==> src/rtl/uart_rx_if.sv <==
// Host-side interface of the UART receiver: received byte, status flags and the read strobe.
// The receiver uses the master modport; the consuming logic uses the slave modport.
interface uart_rx_if #(
  parameter int DATA_BITS = 8
);
  logic [DATA_BITS-1:0] data;
  logic                 valid;
  logic                 frame_err;
  logic                 overrun;
  logic                 rd;

  modport master (output data, valid, frame_err, overrun, input rd);
  modport slave  (input data, valid, frame_err, overrun, output rd);
endinterface

==> src/rtl/uart_rx.sv <==
// 8N1 UART receiver with 16x oversampling, mid-bit sampling and a valid/rd holding register.
// rx_clk is treated as data: its synchronised rising edges form the sample tick.
module uart_rx #(
  parameter int DATA_BITS  = 8,
  parameter int OVERSAMPLE = 16
) (
  input  logic      clk_50m,
  input  logic      rst_n,
  input  logic      rx_clk,
  input  logic      rxd,
  uart_rx_if.master bus
);
  localparam int CNT_W = $clog2(OVERSAMPLE);
  localparam int IDX_W = $clog2(DATA_BITS);
  localparam logic [CNT_W-1:0] CNT_HALF = CNT_W'(OVERSAMPLE / 2 - 1);
  localparam logic [CNT_W-1:0] CNT_LAST = CNT_W'(OVERSAMPLE - 1);
  localparam logic [IDX_W-1:0] IDX_LAST = IDX_W'(DATA_BITS - 1);

  typedef enum logic [2:0] {S_IDLE, S_START, S_DATA, S_STOP, S_BREAK} state_e;

  logic                 rx_clk_meta_q, rx_clk_s_q, rx_clk_prev_q;
  logic                 rxd_meta_q, rxd_s_q;
  state_e               state_q, state_d;
  logic [CNT_W-1:0]     tick_cnt_q, tick_cnt_d;
  logic [IDX_W-1:0]     bit_idx_q, bit_idx_d;
  logic [DATA_BITS-1:0] shreg_q, shreg_d;
  logic [DATA_BITS-1:0] data_q, data_d;
  logic                 valid_q, valid_d;
  logic                 frame_err_q, frame_err_d;
  logic                 overrun_q, overrun_d;
  logic                 tick_s;
  logic                 load_s;

  // Next-state logic: the frame FSM advances only on ticks; the read handshake works every cycle.
  always_comb begin
    tick_s      = rx_clk_s_q & ~rx_clk_prev_q;
    load_s      = 1'b0;
    state_d     = state_q;
    tick_cnt_d  = tick_cnt_q;
    bit_idx_d   = bit_idx_q;
    shreg_d     = shreg_q;
    data_d      = data_q;
    valid_d     = valid_q;
    frame_err_d = 1'b0;
    overrun_d   = overrun_q;

    if (bus.rd && valid_q) begin
      valid_d   = 1'b0;
      overrun_d = 1'b0;
    end else begin
      valid_d   = valid_q;
    end

    if (tick_s) begin
      case (state_q)
        S_IDLE: begin
          if (!rxd_s_q) begin
            state_d    = S_START;
            tick_cnt_d = {CNT_W{1'b0}};
          end else begin
            state_d    = S_IDLE;
          end
        end
        S_START: begin
          if (tick_cnt_q == CNT_HALF) begin
            tick_cnt_d = {CNT_W{1'b0}};
            bit_idx_d  = {IDX_W{1'b0}};
            // A start bit that is high again at its midpoint was only a glitch.
            state_d    = rxd_s_q ? S_IDLE : S_DATA;
          end else begin
            tick_cnt_d = tick_cnt_q + 1'b1;
          end
        end
        S_DATA: begin
          if (tick_cnt_q == CNT_LAST) begin
            tick_cnt_d = {CNT_W{1'b0}};
            shreg_d    = {rxd_s_q, shreg_q[DATA_BITS-1:1]};
            if (bit_idx_q == IDX_LAST) begin
              state_d   = S_STOP;
            end else begin
              bit_idx_d = bit_idx_q + 1'b1;
            end
          end else begin
            tick_cnt_d = tick_cnt_q + 1'b1;
          end
        end
        S_STOP: begin
          if (tick_cnt_q == CNT_LAST) begin
            tick_cnt_d = {CNT_W{1'b0}};
            if (rxd_s_q) begin
              load_s      = 1'b1;
              state_d     = S_IDLE;
            end else begin
              frame_err_d = 1'b1;
              state_d     = S_BREAK;
            end
          end else begin
            tick_cnt_d = tick_cnt_q + 1'b1;
          end
        end
        S_BREAK: begin
          // Wait out a held-low line so it is not decoded as a stream of zero bytes.
          if (rxd_s_q) begin
            state_d = S_IDLE;
          end else begin
            state_d = S_BREAK;
          end
        end
        default: begin
          state_d = S_IDLE;
        end
      endcase
    end else begin
      state_d = state_q;
    end

    // A fresh byte beats a same-cycle read; overrun only when an unread byte is replaced.
    if (load_s) begin
      data_d  = shreg_q;
      valid_d = 1'b1;
      if (valid_q && !bus.rd) begin
        overrun_d = 1'b1;
      end else begin
        overrun_d = overrun_d;
      end
    end else begin
      data_d = data_q;
    end
  end

  // State, counters, synchronisers and registered outputs.
  always_ff @(posedge clk_50m or negedge rst_n) begin
    if (!rst_n) begin
      rx_clk_meta_q <= 1'b1;
      rx_clk_s_q    <= 1'b1;
      rx_clk_prev_q <= 1'b1;
      rxd_meta_q    <= 1'b1;
      rxd_s_q       <= 1'b1;
      state_q       <= S_IDLE;
      tick_cnt_q    <= {CNT_W{1'b0}};
      bit_idx_q     <= {IDX_W{1'b0}};
      shreg_q       <= {DATA_BITS{1'b0}};
      data_q        <= {DATA_BITS{1'b0}};
      valid_q       <= 1'b0;
      frame_err_q   <= 1'b0;
      overrun_q     <= 1'b0;
    end else begin
      rx_clk_meta_q <= rx_clk;
      rx_clk_s_q    <= rx_clk_meta_q;
      rx_clk_prev_q <= rx_clk_s_q;
      rxd_meta_q    <= rxd;
      rxd_s_q       <= rxd_meta_q;
      state_q       <= state_d;
      tick_cnt_q    <= tick_cnt_d;
      bit_idx_q     <= bit_idx_d;
      shreg_q       <= shreg_d;
      data_q        <= data_d;
      valid_q       <= valid_d;
      frame_err_q   <= frame_err_d;
      overrun_q     <= overrun_d;
    end
  end

  assign bus.data      = data_q;
  assign bus.valid     = valid_q;
  assign bus.frame_err = frame_err_q;
  assign bus.overrun   = overrun_q;
endmodule

==> src/flat_wrapper.sv <==
// flat-port wrapper written by rule: the top's interface ports become plain ports
module uart_rx_flat 
#(
  parameter int DATA_BITS  = 8,
  parameter int OVERSAMPLE = 16
)
  (clk_50m, rst_n, rx_clk, rxd, bus_data, bus_valid, bus_frame_err, bus_overrun, bus_rd);
  uart_rx_if #(.DATA_BITS(DATA_BITS)) bus_i ();
  input  logic clk_50m;
  input  logic rst_n;
  input  logic rx_clk;
  input  logic rxd;
  output wire logic [$bits(bus_i.data)-1:0] bus_data;
  output wire logic [$bits(bus_i.valid)-1:0] bus_valid;
  output wire logic [$bits(bus_i.frame_err)-1:0] bus_frame_err;
  output wire logic [$bits(bus_i.overrun)-1:0] bus_overrun;
  input wire logic [$bits(bus_i.rd)-1:0] bus_rd;
  assign bus_data = bus_i.data;
  assign bus_valid = bus_i.valid;
  assign bus_frame_err = bus_i.frame_err;
  assign bus_overrun = bus_i.overrun;
  assign bus_i.rd = bus_rd;
  uart_rx #(.DATA_BITS(DATA_BITS), .OVERSAMPLE(OVERSAMPLE)) u_core (.clk_50m(clk_50m), .rst_n(rst_n), .rx_clk(rx_clk), .rxd(rxd), .bus(bus_i));
endmodule
==> config.mk <==
export PLATFORM = asap7
export DESIGN_NAME = uart_rx_flat
export DESIGN_NICKNAME = d
export VERILOG_FILES = /design/src/rtl/uart_rx_if.sv /design/src/rtl/uart_rx.sv /design/src/flat_wrapper.sv
export SDC_FILE = /design/constraint.sdc
export NUM_CORES = 1
export LEC_CHECK = 0
export CAP_MARGIN = 40
export CORE_MARGIN = 1
export CORE_UTILIZATION = 50
export CORNER = WC
export DETAILED_ROUTE_END_ITERATION = 12
export DONT_BUFFER_PORTS = 1
export PLACE_DENSITY = 0.76
export REMOVE_ABC_BUFFERS = 1
export SYNTH_ARGS = -nofsm -noshare
export SYNTH_HDL_FRONTEND = slang
export SYNTH_SLANG_ARGS = --single-unit
==> constraint.sdc <==
# times in ps, capacitances in fF
create_clock -name clk_50m -period 570 [get_ports clk_50m]
set_clock_uncertainty 15 [all_clocks]
set_input_delay 28.5 -clock clk_50m [delete_from_list [all_inputs] [get_ports clk_50m]]
set_output_delay 28.5 -clock clk_50m [all_outputs]
set_load 0.5 [all_outputs]
# ---- After elaboration in Yosys (flattened, before gate mapping)
# Cells that the tools add are included.
dict set report totals {
  regBits 34
  elab_cells 71
  output_inout_bits 11
}
dict set report op_classes {
  reduce_logical 12
  n_mux 29
  n_eq_ne 13
  bitwise 2
  add_sub_neg 2
}
# operator count
set ops {}
lappend ops {{$mux 3} 8}
lappend ops {{$pmux 3 s5} 1}
lappend ops {{$mux 1} 14}
lappend ops {{$mux 4} 3}
lappend ops {{$pmux 4 s3} 1}
lappend ops {{$reduce_and 5->1} 2}
lappend ops {{$ne 2x1->1 const B} 4}
lappend ops {{$eq 3x2->1 const B} 2}
lappend ops {{$eq 3x3->1 const B} 2}
lappend ops {{$pmux 3 s2} 1}
lappend ops {{$reduce_and 3->1} 2}
lappend ops {{$add 4x1->4 const B} 1}
lappend ops {{$eq 4x3->1 const B} 1}
lappend ops {{$eq 4x4->1 const B} 1}
lappend ops {{$ne 2x2->1 const B} 2}
lappend ops {{$reduce_bool 2->1} 2}
lappend ops {{$add 3x1->3 const B} 1}
lappend ops {{$eq 3x1->1 const B} 1}
lappend ops {{$logic_not 3->1} 1}
lappend ops {{$reduce_bool 3->1} 1}
lappend ops {{$logic_and 1x1->1} 2}
lappend ops {{$mux 2} 1}
lappend ops {{$reduce_or 2->1} 1}
lappend ops {{$and 1x1->1} 1}
lappend ops {{2 further kinds} 2}

# ---- Logic depth before layout (Yosys ltp)
# Gate-level depths: netlist of run 1.
dict set report logic_depth {
  word_depth 5
  depth_mapped 8
}

# ---- Least setup slack after synthesis of run 1
# Ideal clock, no wire load.
dict set report synth_path {
  kind {register to register}
  startpoint {reg u_core.tick_cnt_q[0]}
  endpoint {reg u_core.data_q[1], in the netlist u_core.bus.data[1]}
  setup_slack_ps 126.9
  period_less_slack_ps 443.1
  n_path_buf 3
  stages_incl_launch_ff 8
  t_arrival_ps 394.1
  path_cell_list {DFFASRHQNx1 NOR3x1 AND4x1 BUFx3 AND3x1 BUFx4f BUFx4f OA21x2}
}
dict set report synth_via {
  elab_chain_len 4
}
# element line
set synth_rtl {}
lappend synth_rtl {{from (decl)} uart_rx.sv:24} ;# logic [CNT_W-1:0] tick_cnt_q, tick_cnt_d;
lappend synth_rtl {{from (signal assigned)} uart_rx.sv:140} ;# tick_cnt_q <= {CNT_W{1'b0}};
lappend synth_rtl {{from (signal assigned)} uart_rx.sv:154} ;# tick_cnt_q <= tick_cnt_d;
lappend synth_rtl {{$eq 4x4->1} uart_rx.sv:88} ;# if (tick_cnt_q == CNT_LAST) begin
lappend synth_rtl {{$mux 1} uart_rx.sv:88}
lappend synth_rtl {{$mux 1} uart_rx.sv:55} ;# case (state_q)
lappend synth_rtl {{$mux 1} uart_rx.sv:54} ;# if (tick_s) begin
lappend synth_rtl {{to (signal assigned)} uart_rx.sv:143} ;# data_q <= {DATA_BITS{1'b0}};
lappend synth_rtl {{to (signal assigned)} uart_rx.sv:157} ;# data_q <= data_d;
lappend synth_rtl {{to (decl)} uart_rx.sv:27} ;# logic [DATA_BITS-1:0] data_q, data_d;
# Every way passes these cells.
# A chain may end at the register's enable or synchronous reset.

# ---- Final worst setup path of run 1
dict set report layout_path {
  startpoint {reg u_core.state_q[1]}
  endpoint {reg u_core.data_q[2], in the netlist u_core.bus.data[2]}
}
dict set report layout_via {
  elab_chain_len 3
}
# element line
set layout_rtl {}
lappend layout_rtl {{from (decl)} uart_rx.sv:23} ;# state_e state_q, state_d;
lappend layout_rtl {{from (signal assigned)} uart_rx.sv:153} ;# state_q <= state_d;
lappend layout_rtl {{$eq 3x2->1} uart_rx.sv:55}
lappend layout_rtl {{$mux 1} uart_rx.sv:55}
lappend layout_rtl {{$mux 1} uart_rx.sv:54}
# Every way passes these cells.

==> results.sh, run 1 <==
export IMPL_leakagePower_nw=263
export IMPL_grt_pass1_vias=1490
export IMPL_hp_class="input port to flop"
export IMPL_max_stage_delay_ps=129
export IMPL_whs_ps=7.29
export IMPL_grt_first_pass_wirelength_um=660
export IMPL_synth_top_cell_area_share=0.539
export IMPL_post_cts_setup_buffers=0
export IMPL_syn_area_um2=23.9
export IMPL_wl_per_cell_um=1.46
export IMPL_critPathSlowestCell="DFFASRHQNx1"
export IMPL_place_inst=240
export IMPL_fin_util=0.612
export IMPL_irDropWorstVdd_v=0.00124
export IMPL_wl_um=389
export IMPL_finalCritPeriodShare=0.879
export IMPL_start_util=0.517
export IMPL_drv_slew=0
export IMPL_dr_total_vias=1597
export IMPL_power_density_nw_per_um2=4660
export IMPL_timing_rr_start="u_core.state_q[1]$_DFFE_PN0P_"
export IMPL_clk_path_buf_depth=2
export IMPL_n_antenna_cell=0
export IMPL_wl_m4_um=42
export IMPL_start_kind="flop"
export IMPL_gp_congestion=0.510
export IMPL_drtIter0Drc=97
export IMPL_path_class="flop to flop"
export IMPL_rsz0062_at_grt="false"
export IMPL_area_growth_pct=18.5
export IMPL_max_freq_mhz=2000
export IMPL_tns_ps=0
export IMPL_multiInputGateArea_um2=9.21
export IMPL_grt_max_degree=30
export IMPL_synth_ff_type="DFFASRHQNx1"
export IMPL_fin_nets=221
export IMPL_antenna_left=0
export IMPL_cp_common_cell="AND3x1"
export IMPL_worstHoldStart="rxd"
export IMPL_synth_seq_cells=34
export IMPL_drive_above_1_share=0.235
export IMPL_die_area_um2=79.5
export IMPL_synth_cells=161
export IMPL_clock_sinks=34
export IMPL_rrSetupSlack_ps=69
export IMPL_wl_m2_um=138
export IMPL_relSlewSlack=0.416
export IMPL_cts_root_buf="BUFx2"
export IMPL_setup_viol=0
export IMPL_endpoint_kind="flop"
export IMPL_io_pins=16
export IMPL_die_x_um=8.92
export IMPL_synthArstFlopShare=1.00
export IMPL_final_hold_viol_count=0
export IMPL_ctsHtreeMaxLevel=2
export IMPL_grt_usage=0.0661
export IMPL_port_buffers=0
export IMPL_synth_cell_types=26
export IMPL_rows=25
export IMPL_grt_overflow=0
export IMPL_worstPathRequired_ps=606
export IMPL_finalPower_w=0.000132
export IMPL_cp_arrival_ps=537
export IMPL_place_hpwl_um=278
export IMPL_startpoint="u_core.state_q[1]$_DFFE_PN0P_"
export IMPL_clock_latency_ps=78
export IMPL_dr_pass1_iters=4
export IMPL_worstPathBufferInverterCount=2
export IMPL_status="complete, no violations"
export IMPL_syn_avg_cell_area_um2=0.149
export IMPL_maxCapViolCount=0
export IMPL_via_per_inst=5.98
export IMPL_seqCellArea_um2=12.9
export IMPL_core_um2=46.3
export IMPL_clk_pin_slew_ps=50
export IMPL_cpLargestDelayFamily="simple AND/OR/NAND/NOR gates"
export IMPL_yosys_warnings=1
export IMPL_synth_top_cells_by_area="DFFASRHQNx1 (54%), AND3x1 (7.0%), OA21x2 (5.5%)"
export IMPL_cp_cell_sequence="INVx1 > AND3x1 > AND3x1 > BUFx3 > OA21x2"
export IMPL_layout_cells_non_filler=267
export IMPL_tightest_slew_ps=187
export IMPL_route_m3_wl_um=198
export IMPL_seq_area_frac_synth=0.539
export IMPL_synth_top_area_cell="DFFASRHQNx1"
export IMPL_drcViolationCount=0
export IMPL_fp_dieH_um=8.92
export IMPL_crit_fanout=11
export IMPL_cts_buffers_inserted=5
export IMPL_period_minus_slack_ps=501
export IMPL_cts_tree="built"
export IMPL_fillers=238
## registers in the layout, summed over array words and instances (netlist names), 3 cells and up
| signal | count |
|---|---|
| u_core.bus.data | 8 |
| u_core.shreg_q | 8 |
| u_core.bit_idx_q | 3 |
| u_core.state_q | 3 |
| u_core.tick_cnt_q | 4 |
## path summary, 6_finish.rpt
check                                                 end  cells past startpoint
min reg2reg                   u_core.rx_clk_s_q$_DFF_PN1_                      1
min in group asynchronous  u_core.rx_clk_meta_q$_DFF_PN1_                      5
max in group asynchronous    u_core.bus.overrun$_DFF_PN0_                      5
min                           u_core.rxd_meta_q$_DFF_PN1_                      4
max                        u_core.bus.data[2]$_DFFE_PN0P_                      5
max reg2reg                u_core.bus.data[2]$_DFFE_PN0P_                      5
## through the flow
step           instance area (µm²)  setup slack (ps)
2_1_floorplan                 24.7              62.8
3_3_place_gp                  26.3              96.1
3_5_place_dp                  26.3              84.9
4_1_cts                       28.3              73.7
5_1_grt                       28.3              58.9
6_report                      28.3              69.2
## logic make-up after synthesis
group,share of synthesized area
compound gates,0.163
buf+inv,0.0738
flops,0.539
other cells,0.00183
simple gates,0.223
## synth_stat cells, types with 3 or more instances
library cell / number
AO21x1: 12
AND2x2: 3
OR3x1: 7
OA21x2: 13
INVx1: 22
AND4x1: 7
AOI21x1: 9
AND3x1: 19
INVx2: 3
DFFASRHQNx1: 34
NAND2x1: 13
## power breakdown
part,internal [W],switching [W],total (W),leakage [nW]
clock,0.00000917,0.0000191,0.0000283,8.60
combinational,0.0000228,0.0000266,0.0000496,187
sequential,0.0000441,0.00000986,0.0000540,67.4
total,0.0000761,0.0000556,0.000132,263
## worst reg2reg max path, stage delays in order (launching register included)
cell	delay (ps)
DFFASRHQNx1	129
INVx1	68
AND3x1	62
AND3x1	95
BUFx3	67
OA21x2	39
## timing repair
action | 4_1_cts | 5_1_grt
hold endpoints to repair | 38 | 1
hold buffers | 18 | 1
endpoints found under the setup margin | 0 | 0
gates resized for setup | 0 | 0
## layout by cell type (no fill, tap or decap)
| master | instances |
|---|---|
| DFFASRHQNx1 | 34 |
| TIEHIx1 | 34 |
| BUFx2 | 25 |
| INVx1 | 22 |
| AND3x1 | 19 |
| NAND2x1 | 13 |
| OA21x2 | 13 |
| AO21x1 | 12 |
| AOI21x1 | 9 |
| AND4x1 | 7 |
| OR3x1 | 7 |
| INVx2 | 3 |
| AND2x2 | 3 |
| AO32x1 | 2 |
| NOR2x1 | 2 |
| INVx3 | 2 |
| NOR3x1 | 1 |
| AND2x4 | 1 |
| OR5x1 | 1 |
| OR4x1 | 1 |
| OA211x2 | 1 |
| OAI21x1 | 1 |
| AND5x1 | 1 |
| OR2x4 | 1 |
| INVx5 | 1 |
| BUFx3 | 1 |
## routing by layer
layer	global-route usage	part of all wire
M2	0.138	0.35
M6	0	0
M7	0	0
M4	0.0294	0.11
M3	0.135	0.51
M5	0.0209	0.023
## cell type report
type                            instances  share of cell area
Sequential cell                        34               0.455
Clock inverter                          3             0.00874
Tap cell                               50              0.0514
Multi-Input combinational cell         95               0.325
Tie cell                               34              0.0525
Clock buffer                            5              0.0129
Timing Repair Buffer                   21              0.0545
Inverter                               25              0.0401
No activity file was read; power rests on OpenSTA's default activity.
==> run 2: changes to the inputs <==
- CORE_MARGIN: 1 -> 0.75
- CORE_UTILIZATION: 50 -> 53
- HOLD_SLACK_MARGIN: default -> 8.0
- PLACE_DENSITY: 0.76 -> 0.79
==> run 2 against run 1 <==
Against the previous run: combinational power barely moved; total power rose by 5.2%; core utilization rose by 4.6 points; worst setup slack got worse by 2.9 ps; highest routed layer unchanged; first-iteration DRC count fell by 64%.
==> results.sh, run 2 (synthesis results as in run 1) <==
export IMPL_status="complete, no violations"
export IMPL_antenna_left=0
export IMPL_drcViolationCount=0
export IMPL_path_class="flop to flop"
export IMPL_tightest_slew_ps=190
export IMPL_ctsHtreeMaxLevel=2
export IMPL_cts_buffers_inserted=5
export IMPL_wl_m4_um=32
export IMPL_fp_dieH_um=8.22
export IMPL_cp_arrival_ps=538
export IMPL_fin_nets=222
export IMPL_dr_pass1_iters=2
export IMPL_cts_resized=0
export IMPL_area_growth_pct=19.4
export IMPL_die_x_um=8.22
export IMPL_max_freq_mhz=1990
export IMPL_tns_ps=0
export IMPL_grt_max_degree=30
export IMPL_rsz0062_at_grt="false"
export IMPL_rows=24
export IMPL_maxCapViolCount=0
export IMPL_clock_sinks=34
export IMPL_hold_buffers=18
export IMPL_irDropWorstVdd_v=0.00130
export IMPL_reg2reg_depth=5
export IMPL_hp_class="input port to asynchronous set/reset pin"
export IMPL_seqPwrFrac=0.388
export IMPL_gp_congestion=0.521
export IMPL_final_cell_mix="DFFASRHQNx1 (34), TIEHIx1 (34), BUFx2 (28), INVx1 (22), AND3x1 (19)"
export IMPL_grt_overflow=0
export IMPL_setup_viol=0
export IMPL_clk_path_buf_depth=2
export IMPL_endpoint_kind="flop"
export IMPL_wl_m2_um=140
export IMPL_drv_slew=0
export IMPL_drive_above_1_share=0.239
export IMPL_place_inst=238
export IMPL_wl_um=385
export IMPL_wl_per_cell_um=1.45
export IMPL_r2r_end="u_core.shreg_q[7]$_DFFE_PN0P_"
export IMPL_core_um2=43.4
export IMPL_cp_cell_sequence="INVx1 > AND3x1 > NAND2x1 > NAND2x1 > OA21x2"
export IMPL_startpoint="u_core.state_q[1]$_DFFE_PN0P_"
export IMPL_cts_root_buf="BUFx2"
export IMPL_dr_total_vias=1600
export IMPL_via_per_inst=6.02
export IMPL_cp_common_cell="NAND2x1"
export IMPL_pwr_share_comb=0.357
export IMPL_io_pins=16
export IMPL_switching_share=0.381
export IMPL_route_m3_wl_um=204
export IMPL_timing_rr_start="u_core.state_q[1]$_DFFE_PN0P_"
export IMPL_port_buffers=0
export IMPL_power_density_nw_per_um2=4860
export IMPL_clock_power_share=0.255
export IMPL_n_antenna_cell=0
export IMPL_period_minus_slack_ps=504
export IMPL_rrSetupSlack_ps=66
export IMPL_start_util=0.551
export IMPL_max_stage_delay_ps=128
export IMPL_critical_path_depth=5
export IMPL_worstPathRequired_ps=604
export IMPL_place_hpwl_um=275
export IMPL_clock_latency_ps=76
export IMPL_critPathSlowestCell="DFFASRHQNx1"
export IMPL_post_cts_setup_buffers=0
export IMPL_leakagePower_nw=267
export IMPL_grt_usage=0.0773
export IMPL_clk_pin_slew_ps=47
export IMPL_crit_fanout=13
export IMPL_p_switching_w=0.0000529
export IMPL_cpLargestDelayFamily="simple AND/OR/NAND/NOR gates"
export IMPL_final_hold_viol_count=0
export IMPL_finalCritPeriodShare=0.884
export IMPL_drtIter0Drc=35
export IMPL_die_area_um2=67.5
export IMPL_relSlewSlack=0.407
export IMPL_internal_power_w=0.0000856
export IMPL_layout_cells_non_filler=266
export IMPL_grt_first_pass_wirelength_um=660
export IMPL_worstPathBufferInverterCount=1
export IMPL_start_kind="flop"
export IMPL_cp_endpoint="u_core.shreg_q[7]$_DFFE_PN0P_"
export IMPL_grt_pass1_vias=1505
export IMPL_cts_tree="built"
## run 2: metal layers
layer  vias up  part of all wire  track usage
M4          16             0.083       0.0295
M5           0             0.021       0.0214
M3          88              0.53        0.165
M7           -                 0            0
M6           0                 0            0
M2         876              0.36        0.161
M1         620                 -            -
## run 2: through the flow
| step | utilization | power [W] | worst slack (ps) | cell area, µm² | hold WS (ps) |
|---|---|---|---|---|---|
| 2_1_floorplan | - | 0.0000951 | 62.8 | 24.7 | -29.3 |
| 5_1_grt | 0.658 | 0.000144 | 48.3 | 28.5 | 15.5 |
| 3_3_place_gp | 0.606 | 0.0000990 | 99.2 | 26.3 | -26.2 |
| 4_1_cts | 0.655 | 0.000138 | 72.7 | 28.4 | 8.03 |
| 6_report | 0.658 | 0.000139 | 66.2 | 28.5 | 18.3 |
| 3_5_place_dp | 0.606 | 0.000101 | 78.0 | 26.3 | -25.3 |
## run 2: worst min path at each step
stage	start	end	slack [ps]	cells past startpoint
final	rst_n	u_core.rxd_s_q$_DFF_PN1_	18	5
after CTS	rx_clk	u_core.rx_clk_meta_q$_DFF_PN1_	8	4
after detailed placement	rst_n	u_core.rxd_s_q$_DFF_PN1_	-25	0
after floorplan	rst_n	u_core.rx_clk_meta_q$_DFF_PN1_	-29	0
after global placement	rst_n	u_core.rxd_s_q$_DFF_PN1_	-26	0
after global routing	rst_n	u_core.rxd_s_q$_DFF_PN1_	16	5
## run 2: layout make-up
class	count	area [µm²]
repair buffers	22	1.60
multi-input cells	95	9.21
flip-flops and latches	34	12.9
fillers	220	14.8
clock buffers	8	0.816
well taps	48	1.40
tie cells	34	1.49
inverters	25	1.14
## run 2: power groups by stage
stage               Combinational (W)  Sequential, W  Clock (W)
floorplan                   0.0000416      0.0000535          0
global placement            0.0000448      0.0000543          0
detailed placement          0.0000461      0.0000546          0
CTS                         0.0000488      0.0000535  0.0000359
global route                0.0000522      0.0000543  0.0000378
finish                      0.0000496      0.0000538  0.0000354
## run 2: worst reg2reg max path: cells and delay by family (launching register included)
kind / cells / stage delay, ps
flops: 1 / 128
buf+inv: 1 / 68
simple gates: 3 / 231
compound gates: 1 / 36
